File: src/rtl/mem_arbiter_if.sv
// Shared-memory arbiter bus: fetch/data request ports,
// memory-side signals and per-requester responses.
interface mem_arbiter_if #(
  parameter int AW = 8,
  parameter int DW = 8
);
  logic          if_req;
  logic [AW-1:0] if_addr;
  logic          flush;
  logic          dm_req;
  logic          dm_we;
  logic [AW-1:0] dm_addr;
  logic [DW-1:0] dm_wdata;
  logic [DW-1:0] mem_rdata;
  logic [AW-1:0] mem_addr;
  logic [DW-1:0] mem_wdata;
  logic          mem_we;
  logic          if_grant;
  logic          dm_grant;
  logic          if_valid;
  logic          dm_valid;
  logic [DW-1:0] if_rdata;
  logic [DW-1:0] dm_rdata;
  logic [15:0]   stall_count;

  modport master (
    output if_req, if_addr, flush,
    output dm_req, dm_we, dm_addr, dm_wdata,
    output mem_rdata,
    input  mem_addr, mem_wdata, mem_we,
    input  if_grant, dm_grant,
    input  if_valid, dm_valid,
    input  if_rdata, dm_rdata,
    input  stall_count
  );

  modport slave (
    input  if_req, if_addr, flush,
    input  dm_req, dm_we, dm_addr, dm_wdata,
    input  mem_rdata,
    output mem_addr, mem_wdata, mem_we,
    output if_grant, dm_grant,
    output if_valid, dm_valid,
    output if_rdata, dm_rdata,
    output stall_count
  );
endinterface

File: src/rtl/mem_arbiter.sv
// Fetch/data arbiter for one single-port synchronous memory,
// data-first with a fetch starvation guard.
module mem_arbiter #(
  parameter int AW       = 8,
  parameter int DW       = 8,
  parameter int MAX_WAIT = 3
) (
  input  logic         clock,
  input  logic         reset,
  mem_arbiter_if.slave bus
);

  localparam logic [3:0] MAX_W = 4'(MAX_WAIT);

  typedef enum logic [1:0] {
    NONE,
    IF_RD,
    DM_RD,
    DM_WR
  } resp_t;

  resp_t         resp;
  resp_t         resp_nx;
  logic [3:0]    wait_cnt;
  logic [3:0]    wait_nx;
  logic [15:0]   stall_cnt;
  logic [15:0]   stall_nx;
  logic          starved;
  logic          if_win;
  logic          dm_win;
  logic [AW-1:0] addr;
  logic [DW-1:0] wdata;
  logic          we;

  // Grants are gated by reset so every output reads 0 while held.
  always_comb begin
    starved = (wait_cnt == MAX_W);
    if_win  = !reset && bus.if_req && !bus.flush
              && (starved || !bus.dm_req);
    dm_win  = !reset && bus.dm_req && !if_win;
  end

  always_comb begin
    addr  = '0;
    wdata = '0;
    we    = 1'b0;
    unique case (1'b1)
      if_win: begin
        addr  = bus.if_addr;
        wdata = bus.dm_wdata;
      end
      dm_win: begin
        addr  = bus.dm_addr;
        wdata = bus.dm_wdata;
        we    = bus.dm_we;
      end
      default: ;
    endcase
  end

  always_comb begin
    resp_nx = NONE;
    unique case (1'b1)
      if_win:               resp_nx = IF_RD;
      dm_win && !bus.dm_we: resp_nx = DM_RD;
      dm_win && bus.dm_we:  resp_nx = DM_WR;
      default:              resp_nx = NONE;
    endcase
  end

  always_comb begin
    wait_nx = '0;
    if (bus.if_req && !if_win && !bus.flush)
      wait_nx = starved ? wait_cnt : wait_cnt + 4'd1;
  end

  always_comb begin
    stall_nx = stall_cnt;
    if (bus.if_req && !if_win && stall_cnt != 16'hFFFF)
      stall_nx = stall_cnt + 16'd1;
  end

  always_ff @(posedge clock or posedge reset) begin
    if (reset) begin
      resp      <= NONE;
      wait_cnt  <= '0;
      stall_cnt <= '0;
    end else begin
      resp      <= resp_nx;
      wait_cnt  <= wait_nx;
      stall_cnt <= stall_nx;
    end
  end

  assign bus.if_grant    = if_win;
  assign bus.dm_grant    = dm_win;
  assign bus.mem_addr    = addr;
  assign bus.mem_wdata   = wdata;
  assign bus.mem_we      = we;
  assign bus.stall_count = stall_cnt;

  // A flush in the response cycle squashes the fetch data.
  assign bus.if_valid = (resp == IF_RD) && !bus.flush;
  assign bus.if_rdata = bus.if_valid ? bus.mem_rdata : '0;
  assign bus.dm_valid = (resp == DM_RD) || (resp == DM_WR);
  assign bus.dm_rdata = (resp == DM_RD) ? bus.mem_rdata : '0;

endmodule

File: src/flat_wrapper.sv
// flat-port wrapper written by rule: the top's interface ports become plain ports
module mem_arbiter_flat 
#(
  parameter int AW       = 8,
  parameter int DW       = 8,
  parameter int MAX_WAIT = 3
)
  (clock, reset, bus_if_req, bus_if_addr, bus_flush, bus_dm_req, bus_dm_we, bus_dm_addr, bus_dm_wdata, bus_mem_rdata, bus_mem_addr, bus_mem_wdata, bus_mem_we, bus_if_grant, bus_dm_grant, bus_if_valid, bus_dm_valid, bus_if_rdata, bus_dm_rdata, bus_stall_count);
  mem_arbiter_if #(.AW(AW), .DW(DW)) bus_i ();
  input  logic clock;
  input  logic reset;
  input wire logic [$bits(bus_i.if_req)-1:0] bus_if_req;
  input wire logic [$bits(bus_i.if_addr)-1:0] bus_if_addr;
  input wire logic [$bits(bus_i.flush)-1:0] bus_flush;
  input wire logic [$bits(bus_i.dm_req)-1:0] bus_dm_req;
  input wire logic [$bits(bus_i.dm_we)-1:0] bus_dm_we;
  input wire logic [$bits(bus_i.dm_addr)-1:0] bus_dm_addr;
  input wire logic [$bits(bus_i.dm_wdata)-1:0] bus_dm_wdata;
  input wire logic [$bits(bus_i.mem_rdata)-1:0] bus_mem_rdata;
  output wire logic [$bits(bus_i.mem_addr)-1:0] bus_mem_addr;
  output wire logic [$bits(bus_i.mem_wdata)-1:0] bus_mem_wdata;
  output wire logic [$bits(bus_i.mem_we)-1:0] bus_mem_we;
  output wire logic [$bits(bus_i.if_grant)-1:0] bus_if_grant;
  output wire logic [$bits(bus_i.dm_grant)-1:0] bus_dm_grant;
  output wire logic [$bits(bus_i.if_valid)-1:0] bus_if_valid;
  output wire logic [$bits(bus_i.dm_valid)-1:0] bus_dm_valid;
  output wire logic [$bits(bus_i.if_rdata)-1:0] bus_if_rdata;
  output wire logic [$bits(bus_i.dm_rdata)-1:0] bus_dm_rdata;
  output wire logic [$bits(bus_i.stall_count)-1:0] bus_stall_count;
  assign bus_i.if_req = bus_if_req;
  assign bus_i.if_addr = bus_if_addr;
  assign bus_i.flush = bus_flush;
  assign bus_i.dm_req = bus_dm_req;
  assign bus_i.dm_we = bus_dm_we;
  assign bus_i.dm_addr = bus_dm_addr;
  assign bus_i.dm_wdata = bus_dm_wdata;
  assign bus_i.mem_rdata = bus_mem_rdata;
  assign bus_mem_addr = bus_i.mem_addr;
  assign bus_mem_wdata = bus_i.mem_wdata;
  assign bus_mem_we = bus_i.mem_we;
  assign bus_if_grant = bus_i.if_grant;
  assign bus_dm_grant = bus_i.dm_grant;
  assign bus_if_valid = bus_i.if_valid;
  assign bus_dm_valid = bus_i.dm_valid;
  assign bus_if_rdata = bus_i.if_rdata;
  assign bus_dm_rdata = bus_i.dm_rdata;
  assign bus_stall_count = bus_i.stall_count;
  mem_arbiter #(.AW(AW), .DW(DW), .MAX_WAIT(MAX_WAIT)) u_core (.clock(clock), .reset(reset), .bus(bus_i));
endmodule
File: config.mk
export PLATFORM = ihp-sg13g2
export DESIGN_NAME = mem_arbiter_flat
export DESIGN_NICKNAME = d
export VERILOG_FILES = /design/src/rtl/mem_arbiter_if.sv /design/src/rtl/mem_arbiter.sv /design/src/flat_wrapper.sv
export SDC_FILE = /design/constraint.sdc
export NUM_CORES = 1
export LEC_CHECK = 0
export ABC_AREA = 1
export BUFFER_PORTS_ARGS = -buffer_cell sg13g2_buf_4
export CORE_UTILIZATION = 45
export DETAILED_ROUTE_END_ITERATION = 12
export PLACE_DENSITY = 0.93
export REMOVE_ABC_BUFFERS = 1
export SETUP_SLACK_MARGIN = 0.15
export SYNTH_ARGS = -nofsm -noshare
export SYNTH_HDL_FRONTEND = slang
export SYNTH_SLANG_ARGS = --single-unit
File: constraint.sdc
create_clock -name clock -period 1.7 [get_ports clock]
set_input_delay 0.17 -clock clock [delete_from_list [all_inputs] [get_ports clock]]
set_output_delay 0.17 -clock clock [all_outputs]
set_load 0.01 [all_outputs]
File: ihp-sg13g2_excerpts/config.mk
# Excerpt of ihp-sg13g2/config.mk
# The design's config.mk overrides what is set with ?=.
export DONT_USE_CELLS += \
sg13g2_lgcp_1 \
sg13g2_sighold \
sg13g2_slgcp_1 \
sg13g2_dfrbp_2
export IO_PLACER_V ?= Metal2
export IO_PLACER_H ?= Metal3
export MIN_ROUTING_LAYER    ?= Metal2
export MAX_ROUTING_LAYER    ?= Metal5
File: ihp-sg13g2_excerpts/tech.lef
# Excerpt of ihp-sg13g2/lef/sg13g2_tech.lef
LAYER Metal2
  TYPE ROUTING ;
  DIRECTION VERTICAL ;
  PITCH 0.48 ;
  WIDTH 0.20 ;
END Metal2
LAYER Metal3
  TYPE ROUTING ;
  DIRECTION HORIZONTAL ;
  PITCH 0.42 ;
  WIDTH 0.20 ;
END Metal3
LAYER Metal4
  TYPE ROUTING ;
  DIRECTION VERTICAL ;
  PITCH 0.48 ;
  WIDTH 0.20 ;
END Metal4
LAYER Metal5
  TYPE ROUTING ;
  DIRECTION HORIZONTAL ;
  PITCH 0.42 ;
  WIDTH 0.20 ;
END Metal5
# Excerpt of ihp-sg13g2/lef/sg13g2_stdcell.lef
SITE CoreSite
  CLASS CORE ;
  SIZE 0.48 BY 3.78 ;
END CoreSite
File: ihp-sg13g2_excerpts/setRC.tcl
# Excerpt of ihp-sg13g2/setRC.tcl
# Resistance in kohm and capacitance in pF, per um of wire. Final timing uses extracted values instead.
set_layer_rc -layer Metal2 -resistance 2.53519E-03 -capacitance 1.69121E-04
set_layer_rc -layer Metal3 -resistance 1.54329E-03 -capacitance 1.82832E-04
set_layer_rc -layer Metal4 -resistance 6.31424E-04 -capacitance 1.66454E-04
set_layer_rc -layer Metal5 -resistance 6.84051E-04 -capacitance 8.57431E-05
set_wire_rc -signal -resistance 2.07259E-03 -capacitance 1.73072E-04
set_wire_rc -clock -resistance 2.48603E-03 -capacitance 1.44812E-04
File: ihp-sg13g2_excerpts/cells.lib
/* An excerpt, not the whole library; the values are those that the flow read. It holds, for a
   selection of cell families, the type with the most instances after synthesis of run 1. Some cells
   of the worst setup path after synthesis of run 1 are included. Some of that path's arcs have
   their delay table, with only the index points near the path's slews and loads. Where several
   tables fit an arc's edges, the slowest sets its delay; tables that set no delay on this path are
   left out. Further tables are examples, with their first few index points only. Everything else is
   left out. */
/* ihp-sg13g2/lib/sg13g2_stdcell_typ_1p20V_25C.lib */
library (sg13g2_stdcell_typ_1p20V_25C) {
  delay_model : table_lookup;
  capacitive_load_unit (1,pf);
  leakage_power_unit : "1pW";
  time_unit : "1ns";
  voltage_unit : "1V";
  nom_temperature : 25;
  nom_voltage : 1.2;
  operating_conditions (sg13g2_stdcell_typ_1p20V_25C) {
    process : 1;
    temperature : 25;
    voltage : 1.2;
  }
  lu_table_template (TIMING_DELAY_7x7ds1) {
    variable_1 : input_net_transition;
    variable_2 : total_output_net_capacitance;
  }
  power_lut_template (passive_POWER_7x1ds1) {
    variable_1 : input_transition_time;
  }
  cell (sg13g2_dfrbpq_1) {
    area : 48.9888;
    cell_leakage_power : 510.516;
    pin (Q) {
      direction : "output";
      function : "IQ";
      max_capacitance : 0.3;
      timing () {
        related_pin : "CLK";
        timing_sense : non_unate;
        timing_type : rising_edge;
        cell_rise (TIMING_DELAY_7x7ds1) {
          index_1 ("0.0186, 0.0966");
          index_2 ("0.0234, 0.039, 0.0648");
          values ( \
            "0.221556, 0.264872, 0.336742", \
            "0.259702, 0.303134, 0.374646" \
          );
        }
      }
    }
    pin (CLK) {
      direction : "input";
      capacitance : 0.00276968;
      rise_capacitance : 0.00296935;
      fall_capacitance : 0.00253673;
      internal_power () {
        rise_power (passive_POWER_7x1ds1) {
          index_1 ("0.0186, 0.0966");
          values ( \
            "0.0110468, 0.0106605" \
          );
        }
      }
    }
    pin (D) {
      direction : "input";
      capacitance : 0.00141962;
      rise_capacitance : 0.00140953;
      fall_capacitance : 0.00142972;
    }
    pin (RESET_B) {
      direction : "input";
      capacitance : 0.00508666;
      rise_capacitance : 0.00509659;
      fall_capacitance : 0.00507838;
    }
    ff (IQ,IQN) {
      clear : "RESET_B'";
      clocked_on : "CLK";
      next_state : "D";
    }
  }
  cell (sg13g2_inv_1) {
    area : 5.4432;
    cell_leakage_power : 63.0032;
    pin (Y) {
      direction : "output";
      function : "!(A)";
      max_capacitance : 0.3;
      timing () {
        related_pin : "A";
        timing_sense : negative_unate;
        timing_type : combinational;
        cell_rise (TIMING_DELAY_7x7ds1) {
          index_1 ("0.0186, 0.0966, 0.174");
          index_2 ("0.001, 0.0234, 0.039");
          values ( \
            "0.0205647, 0.0848969, 0.128137", \
            "0.0398334, 0.127379, 0.172342", \
            "0.0494593, 0.16103, 0.211237" \
          );
        }
      }
    }
    pin (A) {
      direction : "input";
      capacitance : 0.00286745;
      rise_capacitance : 0.0029192;
      fall_capacitance : 0.00281571;
    }
  }
  cell (sg13g2_nand2_1) {
    area : 7.2576;
    cell_leakage_power : 81.2456;
    pin (Y) {
      direction : "output";
      function : "!(A*B)";
      max_capacitance : 0.3;
      timing () {
        related_pin : "A";
        timing_sense : negative_unate;
        timing_type : combinational;
        cell_fall (TIMING_DELAY_7x7ds1) {
          index_1 ("0.0186, 0.0966");
          index_2 ("0.001, 0.0234");
          values ( \
            "0.0301493, 0.124142", \
            "0.0529312, 0.165599" \
          );
        }
      }
    }
    pin (A) {
      direction : "input";
      capacitance : 0.00288593;
      rise_capacitance : 0.00292764;
      fall_capacitance : 0.00284422;
    }
    pin (B) {
      direction : "input";
      capacitance : 0.00297812;
      rise_capacitance : 0.00309603;
      fall_capacitance : 0.0028602;
    }
  }
  cell (sg13g2_nand3_1) {
    area : 9.072;
    pin (Y) {
      direction : "output";
      function : "!(A*B*C)";
      max_capacitance : 0.3;
      timing () {
        related_pin : "A";
        timing_sense : negative_unate;
        timing_type : combinational;
        cell_fall (TIMING_DELAY_7x7ds1) {
          index_1 ("0.0966, 0.174");
          index_2 ("0.001, 0.0234");
          values ( \
            "0.0694206, 0.217081", \
            "0.0856332, 0.252329" \
          );
        }
      }
    }
    pin (A) {
      direction : "input";
      capacitance : 0.00287977;
      rise_capacitance : 0.00291574;
      fall_capacitance : 0.0028438;
    }
    pin (B) {
      direction : "input";
      capacitance : 0.00300949;
      rise_capacitance : 0.00311491;
      fall_capacitance : 0.00290407;
    }
    pin (C) {
      direction : "input";
      capacitance : 0.00297917;
      rise_capacitance : 0.00310025;
      fall_capacitance : 0.00285809;
    }
  }
  cell (sg13g2_nor2_1) {
    area : 7.2576;
    cell_leakage_power : 82.9235;
    pin (Y) {
      direction : "output";
      function : "!(A+B)";
      max_capacitance : 0.3;
    }
    pin (A) {
      direction : "input";
      capacitance : 0.00304068;
      rise_capacitance : 0.00301218;
      fall_capacitance : 0.00306918;
    }
    pin (B) {
      direction : "input";
      capacitance : 0.00291906;
      rise_capacitance : 0.00299277;
      fall_capacitance : 0.00284534;
    }
  }
  cell (sg13g2_nor2b_2) {
    area : 12.7008;
    pin (Y) {
      direction : "output";
      function : "!(A+!B_N)";
      max_capacitance : 0.6;
      timing () {
        related_pin : "A";
        timing_sense : negative_unate;
        timing_type : combinational;
        cell_rise (TIMING_DELAY_7x7ds1) {
          index_1 ("0.0186, 0.0966, 0.174");
          index_2 ("0.001, 0.0468");
          values ( \
            "0.0307219, 0.166918", \
            "0.0513053, 0.202243", \
            "0.0617032, 0.235822" \
          );
        }
      }
    }
    pin (A) {
      direction : "input";
      capacitance : 0.00567165;
      rise_capacitance : 0.00582798;
      fall_capacitance : 0.00551533;
    }
    pin (B_N) {
      direction : "input";
      capacitance : 0.00268047;
      rise_capacitance : 0.00272502;
      fall_capacitance : 0.00263592;
    }
  }
  cell (sg13g2_xor2_1) {
    area : 14.5152;
    pin (X) {
      direction : "output";
      function : "(A^B)";
      max_capacitance : 0.3;
      timing () {
        related_pin : "B";
        timing_sense : positive_unate;
        timing_type : combinational;
        when : "!A";
        cell_fall (TIMING_DELAY_7x7ds1) {
          index_1 ("0.0186, 0.0966");
          index_2 ("0.001, 0.0234, 0.039");
          values ( \
            "0.0809645, 0.141876, 0.177067", \
            "0.112178, 0.174534, 0.210026" \
          );
        }
      }
    }
    pin (A) {
      direction : "input";
      capacitance : 0.00574527;
      rise_capacitance : 0.00581365;
      fall_capacitance : 0.00567688;
    }
    pin (B) {
      direction : "input";
      capacitance : 0.00513561;
      rise_capacitance : 0.00521677;
      fall_capacitance : 0.00505445;
    }
  }
}
# After elaboration in Yosys (flattened, before gate mapping)
# Cells that the tools add are included.
[word_totals]
reg_bits = 22
latchBits = 0
mem_bits_rw = 0
rom_bits = 0
inputBits = 38
output_inout_bits = 53
word_cells = 38
mem_count = 0
[op_classes]
add_sub_neg = 2
mul = 0
n_div = 0
n_lt_le_gt_ge = 0
eq_ne = 6
shift = 0
mux = 8
bitwise_logic = 0
reduce_logical = 19
[op_table]
columns = ["op", "n"]
rows = [
  ["$mux 8", 3],
  ["$add 16x1->16 const B", 1],
  ["$ne 16x16->1 const B", 1],
  ["$pmux 8 s2", 1],
  ["$logic_and 1x1->1", 11],
  ["$mux 4", 2],
  ["$pmux 2 s3", 1],
  ["$logic_not 1->1", 5],
  ["$add 4x1->4 const B", 1],
  ["$eq 2x2->1 const B", 2],
  ["$eq 4x2->1 const B", 1],
  ["$eq 2x1->1 const B", 1],
  ["$logic_or 1x1->1", 2],
  ["$ne 2x2->1 const B", 1],
  ["$reduce_or 2->1", 1],
  ["$mux 1", 1],
]

# Longest topological paths before layout
# Gate-level depths: netlist of run 1.
[depth]
word_depth = 8
depth_mapped = 12
mapped_depth_nobuf = 12

# Worst setup path after synthesis of run 1
# OpenSTA, ideal clock, no wires.
[synth_timing]
path_kind = "register to register"
startpoint = "register u_core.stall_cnt[0] (netlist: u_core.bus.stall_count[0])"
endpoint = "register u_core.stall_cnt[10] (netlist: u_core.bus.stall_count[10])"
setup_ps = 127
arrival_ps = 1189
t_required_ps = 1573
path_slack_ps = 384
stages_incl_launch_ff = 11
path_buffers = 0
period_less_slack_ps = 1316
path_cell_list = "dfrbpq_1 nand2_2 nor3_2 nand4_1 nor3_2 nand3_1 inv_1 nand2_1 nor2b_2 nor3_1 xor2_1"
[synth_between]
elab_chain_cells = 2
elab_cells_between_ends = 3
classes_between = "1 x add/sub; 1 x eq/ne; 1 x reduce/logical"
[synth_lines]
columns = ["item", "line_no", "source"]
rows = [
  ["from (decl)", "mem_arbiter.sv:26", "logic [15:0] stall_cnt;"],
  ["from (signal assigned)", "mem_arbiter.sv:91", "stall_cnt <= stall_nx;"],
  ["parallel branches: the longest is 2 deep, another holds $add 16x1->16", "-", ""],
]
# Several ways; the timed one is not identified.
# A chain may end at the register's enable or synchronous reset.

# Final worst setup path of run 1
[layout_timing]
startpoint = "register u_core.stall_cnt[0] (netlist: u_core.bus.stall_count[0])"
endpoint = "register u_core.stall_cnt[7] (netlist: u_core.bus.stall_count[7])"
# Same word-level chain as after synthesis.

# Cells and area after synthesis of run 1, for the excerpt's cell types
[synth_cells_by_type]
columns = ["lib_cell", "n", "total_area_um2"]
rows = [
  ["inv_1", 35, 190.5],
  ["dfrbpq_1", 22, 1077.8],
  ["nor2_1", 22, 159.7],
  ["nand2_1", 19, 137.9],
  ["nand3_1", 11, 99.8],
  ["xor2_1", 1, 14.5],
  ["nor2b_2", 1, 12.7],
  ["types not in the excerpt (16)", 63, 675.0],
  ["all cells", 174, 2367.8],
]

# Cell delays on the worst setup path before layout of run 1
# OpenSTA, ideal clock, no wires.
[synth_path_start]
path_kind = "register to register"
launch_clock_arrival_ns = 0.0000
[synth_arcs]
columns = ["lib_cell", "arc", "edge_in_out", "input_slew_ns", "fanout", "output_load_pF", "arc_delay_ns", "out_arrival_ns"]
rows = [
  ["dfrbpq_1", "CLK->Q", "rise->rise", 0.0000, 4, 0.0244, 0.2154, 0.2154],
  ["nand2_2", "A->Y", "rise->fall", 0.1074, 3, 0.0113, 0.0783, 0.2936],
  ["nor3_2", "C->Y", "fall->rise", 0.0601, 3, 0.0086, 0.0933, 0.3870],
  ["nand4_1", "A->Y", "rise->fall", 0.0951, 3, 0.0115, 0.1697, 0.5567],
  ["nor3_2", "C->Y", "fall->rise", 0.1662, 3, 0.0089, 0.1219, 0.6786],
  ["nand3_1", "A->Y", "rise->fall", 0.1125, 2, 0.0082, 0.1216, 0.8002],
  ["inv_1", "A->Y", "fall->rise", 0.1042, 3, 0.0088, 0.0722, 0.8724],
  ["nand2_1", "A->Y", "rise->fall", 0.0590, 2, 0.0109, 0.0878, 0.9602],
  ["nor2b_2", "A->Y", "fall->rise", 0.0795, 4, 0.0119, 0.0818, 1.0420],
  ["nor3_1", "C->Y", "rise->fall", 0.0761, 1, 0.0050, 0.0532, 1.0952],
  ["xor2_1", "B->X", "fall->fall", 0.0469, 1, 0.0014, 0.0935, 1.1886],
]
[synth_path_end]
arrival_ns = 1.1886
t_required_ns = 1.5728
path_slack_ns = 0.3841

==> results_dict.tcl, run 1 <==
set metrics [dict create \
    outcome "completed" \
    synth-main-ff-cell "dfrbpq_1" \
    grt_usage_pct 7.89 \
    worst-setup-path-type "reg2reg" \
    rsz0062_at_grt "true" \
    grt_overflow_total 0 \
    io_pins 91 \
    powerDensity_nw_per_um2 377 \
    p_total_w 0.00147 \
    tritoncts "done" \
    grt_pass1_vias 1455 \
    die_h_um 108 \
    core_area_sq_um 4900 \
    gp_congestion 0.587 \
    grt_max_degree 9 \
    hold_path_class "in2reg" \
    required_ns 1.77 \
    wl_metal2_um 4100 \
    synth.area.top_cells "dfrbpq_1 46%, inv_1 8.0%, xnor2_1 7.4%" \
    dr.pass1.iters 4 \
    metal4_length_um 103 \
    drv_fanout 0 \
    cts_max_level 2 \
    vias 1455 \
    dpl_cell_area_sq_um 3690 \
    endpoint_kind "register" \
    yosysSeqAreaShare_pct 45.5 \
    p_leak_nw 102 \
    numPortBuffers 90 \
    cts-buffers-inserted 5 \
    synth_top_area_share_pct 45.5 \
    n_fill_cell 196 \
    clockBufferDepth 2 \
    die-area_sq_um 11600 \
    area_delta_synth_final_pct 64.4 \
    drive_above_1_share_pct 39.2 \
    clkSinkCount 22 \
    worstPathMaxFanout 4 \
    routed_wirelength_um 6910 \
    n_antenna_cell 0 \
    ys_warn_count 1 \
    post-dp-hpwl_um 5570 \
    clkTransAtPathRegs_ns 0.04 \
    wl_metal3_um 2710 \
    final.setup.tns_ns 0 \
    setup_viol 0 \
    ir_drop_v 0.00355 \
    critPathLaunchType "register" \
    final_common_cell "buf_4" \
    synthCells 174 \
    ys_types 23 \
    antenna_left 0 \
    netlist_area_sq_um 2370 \
    root_buffer "buf_4" \
    synth.largest_area_cell "dfrbpq_1" \
    tightest_slew_ns 0.304 \
    drc_errors 0 \
    fin_skew_ns 0.00369 \
    finalCriticalPeriod_ns 1.52 \
    fin_area_sq_um 3890 \
    final_cell_mix "96 x buf_4, 35 x inv_1, 22 x nor2_1" \
    grt_pass1_wl_um 9780 \
    ys_seq_elements 22 \
    critPathArrivalTime_ns 1.59 \
    drtIter0Drc 65 \
    die_w_um 108 \
    routedWlPerCell_um 24.2 \
    hold_viol 0 \
    tap_cells 0 \
    fin_nets 324 \
    slew_headroom_pct 87.9 \
    viasPerCell 5.09 \
    timing.fmax_ghz 0.659 \
    finalMaxSlewViolations 0 \
    syn_area_per_cell_sq_um 13.6 \
    core.rowCount 18 \
    clock_latency_ns 0.19 \
    fin_crit_sh_pct 89.2 \
    antenna_found_initial 0 \
    maxCapViolCount 0 \
    start_util_pct 48.3 \
    postCtsHoldBufs 0 \
]
[stage by stage]
stage          std cells  setup WS [ns]  utilization, %  hold slack (ns)
2_1_floorplan        170          0.149               -            0.271
3_3_place_gp         268          0.271            75.4            0.287
3_5_place_dp         268          0.160            75.4            0.284
4_1_cts              277          0.149            77.4            0.180
5_1_grt              286         0.0931            79.4            0.186
6_report             286          0.183            79.4            0.179
[area by class of cell]
type,count,area (sq um),area share [%]
Timing Repair Buffer,109,1460,37.4
Sequential cell,22,1080,27.8
Multi-Input combinational cell,112,1070,27.5
Inverter,36,201,5.17
Clock buffer,5,72.6,1.86
Clock inverter,2,10.9,0.280
[state kept, by name (all words and copies together) (netlist names)]
| name | count |
|---|---|
| u_core.resp | 2 |
| u_core.wait_cnt | 4 |
| u_core.bus.stall_count | 16 |
[report_power, final]
group	switching, W	total (W)	internal (W)
clock network	0.000113	0.000225	0.000112
logic	0.000153	0.000371	0.000217
registers	0.0000559	0.000870	0.000815
total	0.000322	0.00147	0.00114
[what timing repair did]
action | 4_1_cts | 5_1_grt
pin swaps | 0 | 6
setup endpoints to repair | 16 | 33
setup buffers | 2 | 9
resized for setup | 0 | 11
[cells by family after synthesis]
group,Yosys count,share of synthesized area (%)
buffers and inverters,40,9.96
AOI/OAI and AO/OA,17,6.51
xor gates and xnor gates,13,7.97
DFF,22,45.5
and+or+nand+nor,82,30.0
[synth_stat cells, drive strengths merged, types with 2 or more instances]
| master | n |
|---|---|
| inv | 36 |
| dfrbpq | 22 |
| nor2 | 22 |
| nand2 | 20 |
| xnor2 | 12 |
| nand3 | 11 |
| nor2b | 11 |
| nor3 | 11 |
| o21ai | 10 |
| a21oi | 7 |
| buf | 4 |
| and2 | 2 |
| nand2b | 2 |
[critical path, stage by stage (launching register included)]
cell and delay (ns):
dfrbpq_2 0.21, nand2_2 0.07, nor3_2 0.14, nand4_1 0.17, nor3_2 0.16, nand3_1 0.17, inv_2 0.07, nand2_1 0.11
nor2b_2 0.11, nor3_1 0.08, xnor2_1 0.10
[worst paths after layout]
check | to | slack (ns) | cells past startpoint | startpoint
max | u_core.bus.stall_count[7]$_DFFE_PP0P_ | 0.18 | 10 | u_core.bus.stall_count[0]$_DFFE_PP0P_
min | u_core.resp[0]$_DFF_PP0_ | 0.18 | 3 | bus_dm_we
max reg2reg | u_core.bus.stall_count[7]$_DFFE_PP0P_ | 0.18 | 10 | u_core.bus.stall_count[0]$_DFFE_PP0P_
max in group asynchronous | u_core.wait_cnt[1]$_DFFE_PP0P_ | 0.91 | 4 | reset
min in group asynchronous | u_core.bus.stall_count[1]$_DFFE_PP0P_ | 0.29 | 2 | reset
min reg2reg | u_core.bus.stall_count[10]$_DFFE_PP0P_ | 0.30 | 1 | u_core.bus.stall_count[10]$_DFFE_PP0P_
[metal layers]
layer / share of wire [%] / GRT usage (%)
Metal2: 59 / 21.3
Metal3: 39 / 11.5
Metal4: 1.5 / 0
Metal5: 0 / 0
No activity file was read; power rests on OpenSTA's default activity.
==> run 2, diff against run 1 <==
==> constraint.sdc (replaced) <==
create_clock -name clock -period 1.6 [get_ports clock]
set_input_delay 0.16 -clock clock [delete_from_list [all_inputs] [get_ports clock]]
set_output_delay 0.16 -clock clock [all_outputs]
set_load 0.01 [all_outputs]
==> run 2 against run 1 <==
Compared with the run above:
- setup slack got worse by 0.13 ns
- highest routed layer unchanged
- critical path depth grew 1
- clock-buffer cell count stayed put
==> results_dict.tcl, run 2 (synthesis results as in run 1) <==
set metrics [dict create \
    core_area_sq_um 4900 \
    final_cell_mix "95 x buf_4, 39 x buf_1, 33 x inv_1" \
    place_ws_ns 0.0995 \
    powerDensity_nw_per_um2 387 \
    n_fill_cell 156 \
    vias 1699 \
    p_sw_w 0.000378 \
    worstHoldPathCells 3 \
    die_w_um 108 \
    drtIter0Drc 179 \
    grt_pass1_wl_um 10700 \
    post-dp-hpwl_um 5750 \
    cts-buffers-inserted 5 \
    worst-setup-path-type "reg2reg" \
    grt_max_degree 9 \
    drv_fanout 0 \
    root_buffer "buf_4" \
    critPathArrivalTime_ns 1.61 \
    final_common_cell "buf_4" \
    outcome "completed" \
    power.internal_w 0.00124 \
    die_h_um 108 \
    largest_reg_flops 16 \
    finalMaxSlewViolations 0 \
    grt_overflow_total 0 \
    slew_headroom_pct 83.6 \
    hold_path_class "in2reg" \
    p_seq_share_pct 57.5 \
    fin_ws_ns 0.0552 \
    reg2reg_depth 11 \
    wl_metal3_um 3030 \
    metal4_length_um 741 \
    tritoncts "done" \
    dr.pass1.iters 4 \
    timing.fmax_ghz 0.647 \
    required_ns 1.66 \
    maxCapViolCount 0 \
    rsz0062_at_grt "true" \
    final.setup.tns_ns 0 \
    clock_latency_ns 0.19 \
    setup_viol 0 \
    start_util_pct 48.3 \
    clkSinkCount 22 \
    ir_drop_v 0.00349 \
    routedWlPerCell_um 26.1 \
    p_leak_nw 92.1 \
    grt_pass1_vias 1562 \
    p_sw_share_pct 23.4 \
    endpoint_kind "register" \
    n_antenna_cell 0 \
    viasPerCell 5.39 \
    gp_congestion 0.584 \
    tap_cells 0 \
    cp-startpoint "u_core.bus.stall_count[0]$_DFFE_PP0P_" \
    critPathLaunchType "register" \
    postCtsHoldBufs 0 \
    finalCriticalPeriod_ns 1.54 \
    drc_errors 0 \
    drive_above_1_share_pct 41.0 \
    area_delta_synth_final_pct 76.3 \
    routed_wirelength_um 8230 \
    io_pins 91 \
    core.rowCount 18 \
    cts_max_level 2 \
    rrSetupSlack_ns 0.06 \
    grt_usage_pct 8.76 \
    antenna_left 0 \
    tightest_slew_ns 0.410 \
    numPortBuffers 90 \
    antenna_found_initial 0 \
    hold_viol 0 \
    clkTransAtPathRegs_ns 0.05 \
    fin_skew_ns 0.00684 \
    clockBufferDepth 2 \
    power.share.clock_pct 15.0 \
    reg2reg_from "u_core.bus.stall_count[0]$_DFFE_PP0P_" \
    wl_metal2_um 4460 \
    p_total_w 0.00162 \
    min_from "bus_dm_we" \
    fin_util_pct 85.2 \
    fin_crit_sh_pct 96.5 \
    die-area_sq_um 11600 \
    fin_nets 353 \
    worstPathMaxFanout 8 \
    p_comb_share_pct 27.5 \
]
==> run 2: cell count changes in the layout (fill, tap and decap cells not counted), moves of 3 or more <==
| cell | change |
|---|---|
| dfrbpq_2 | +3 |
| buf_1 | +23 |
| dfrbpq_1 | -3 |
| buf_2 | +5 |
| nand2_2 | +3 |
| nand2_1 | -3 |
==> run 2: final timing paths <==
path                                                          end
min reg2reg                u_core.bus.stall_count[10]$_DFFE_PP0P_
max reg2reg                 u_core.bus.stall_count[0]$_DFFE_PP0P_
min                                      u_core.resp[0]$_DFF_PP0_
max                         u_core.bus.stall_count[0]$_DFFE_PP0P_
max in group asynchronous          u_core.wait_cnt[2]$_DFFE_PP0P_
min in group asynchronous   u_core.bus.stall_count[6]$_DFFE_PP0P_
==> run 2: repair_timing <==
action,4_1_cts,5_1_grt
pin swaps,3,11
setup endpoints to repair,30,35
setup buffers,23,17
endpoints found under the hold margin,0,0
gates cloned,0,0
gates resized for setup,8,21
==> run 2: metrics by stage <==
| step | instance area (sq um) | cells | hold WS [ns] |
|---|---|---|---|
| after floorplan | 2330 | 170 | 0.271 |
| after detailed placement | 3690 | 268 | 0.287 |
| final | 4170 | 315 | 0.173 |
| after global routing | 4170 | 315 | 0.176 |
| after global placement | 3690 | 268 | 0.286 |
| after CTS | 3960 | 298 | 0.184 |
==> run 2: power groups by stage <==
stage	sequential, W	clock [W]	combinational, W
floorplan	0.000935	0	0.000127
global placement	0.000927	0	0.000364
detailed placement	0.000934	0	0.000380
CTS	0.000931	0.000241	0.000384
global route	0.000939	0.000265	0.000483
finish	0.000930	0.000243	0.000444
==> run 2: per-layer routing <==
metal   track usage, %  part of all wire (%)  vias up
Metal2            23.6                    54      767
Metal3            12.4                    37       97
Metal1               -                     -      835
Metal5               0                     0        -
Metal4           0.426                   9.0        0
==> run 2: area by class of cell <==
class / instances / area, sq um / share of cell area, %
repair buffers: 138 / 1700 / 40.7
multi-input cells: 112 / 1100 / 26.3
flip-flops and latches: 22 / 1090 / 26.0
inverters: 36 / 205 / 4.91
clock buffers: 5 / 72.6 / 1.74
clock inverters: 2 / 10.9 / 0.261
==> run 2: worst max-delay path, stage by stage, from the launching register on <==
cell and delay [ns]:
dfrbpq_2 0.21, nand2_2 0.08, nor3_2 0.14, nand4_1 0.15, buf_1 0.11, nor3_2 0.08, nand3_1 0.13, inv_1 0.10
nand3_1 0.08, buf_2 0.15, nand2_1 0.08, xnor2_1 0.11
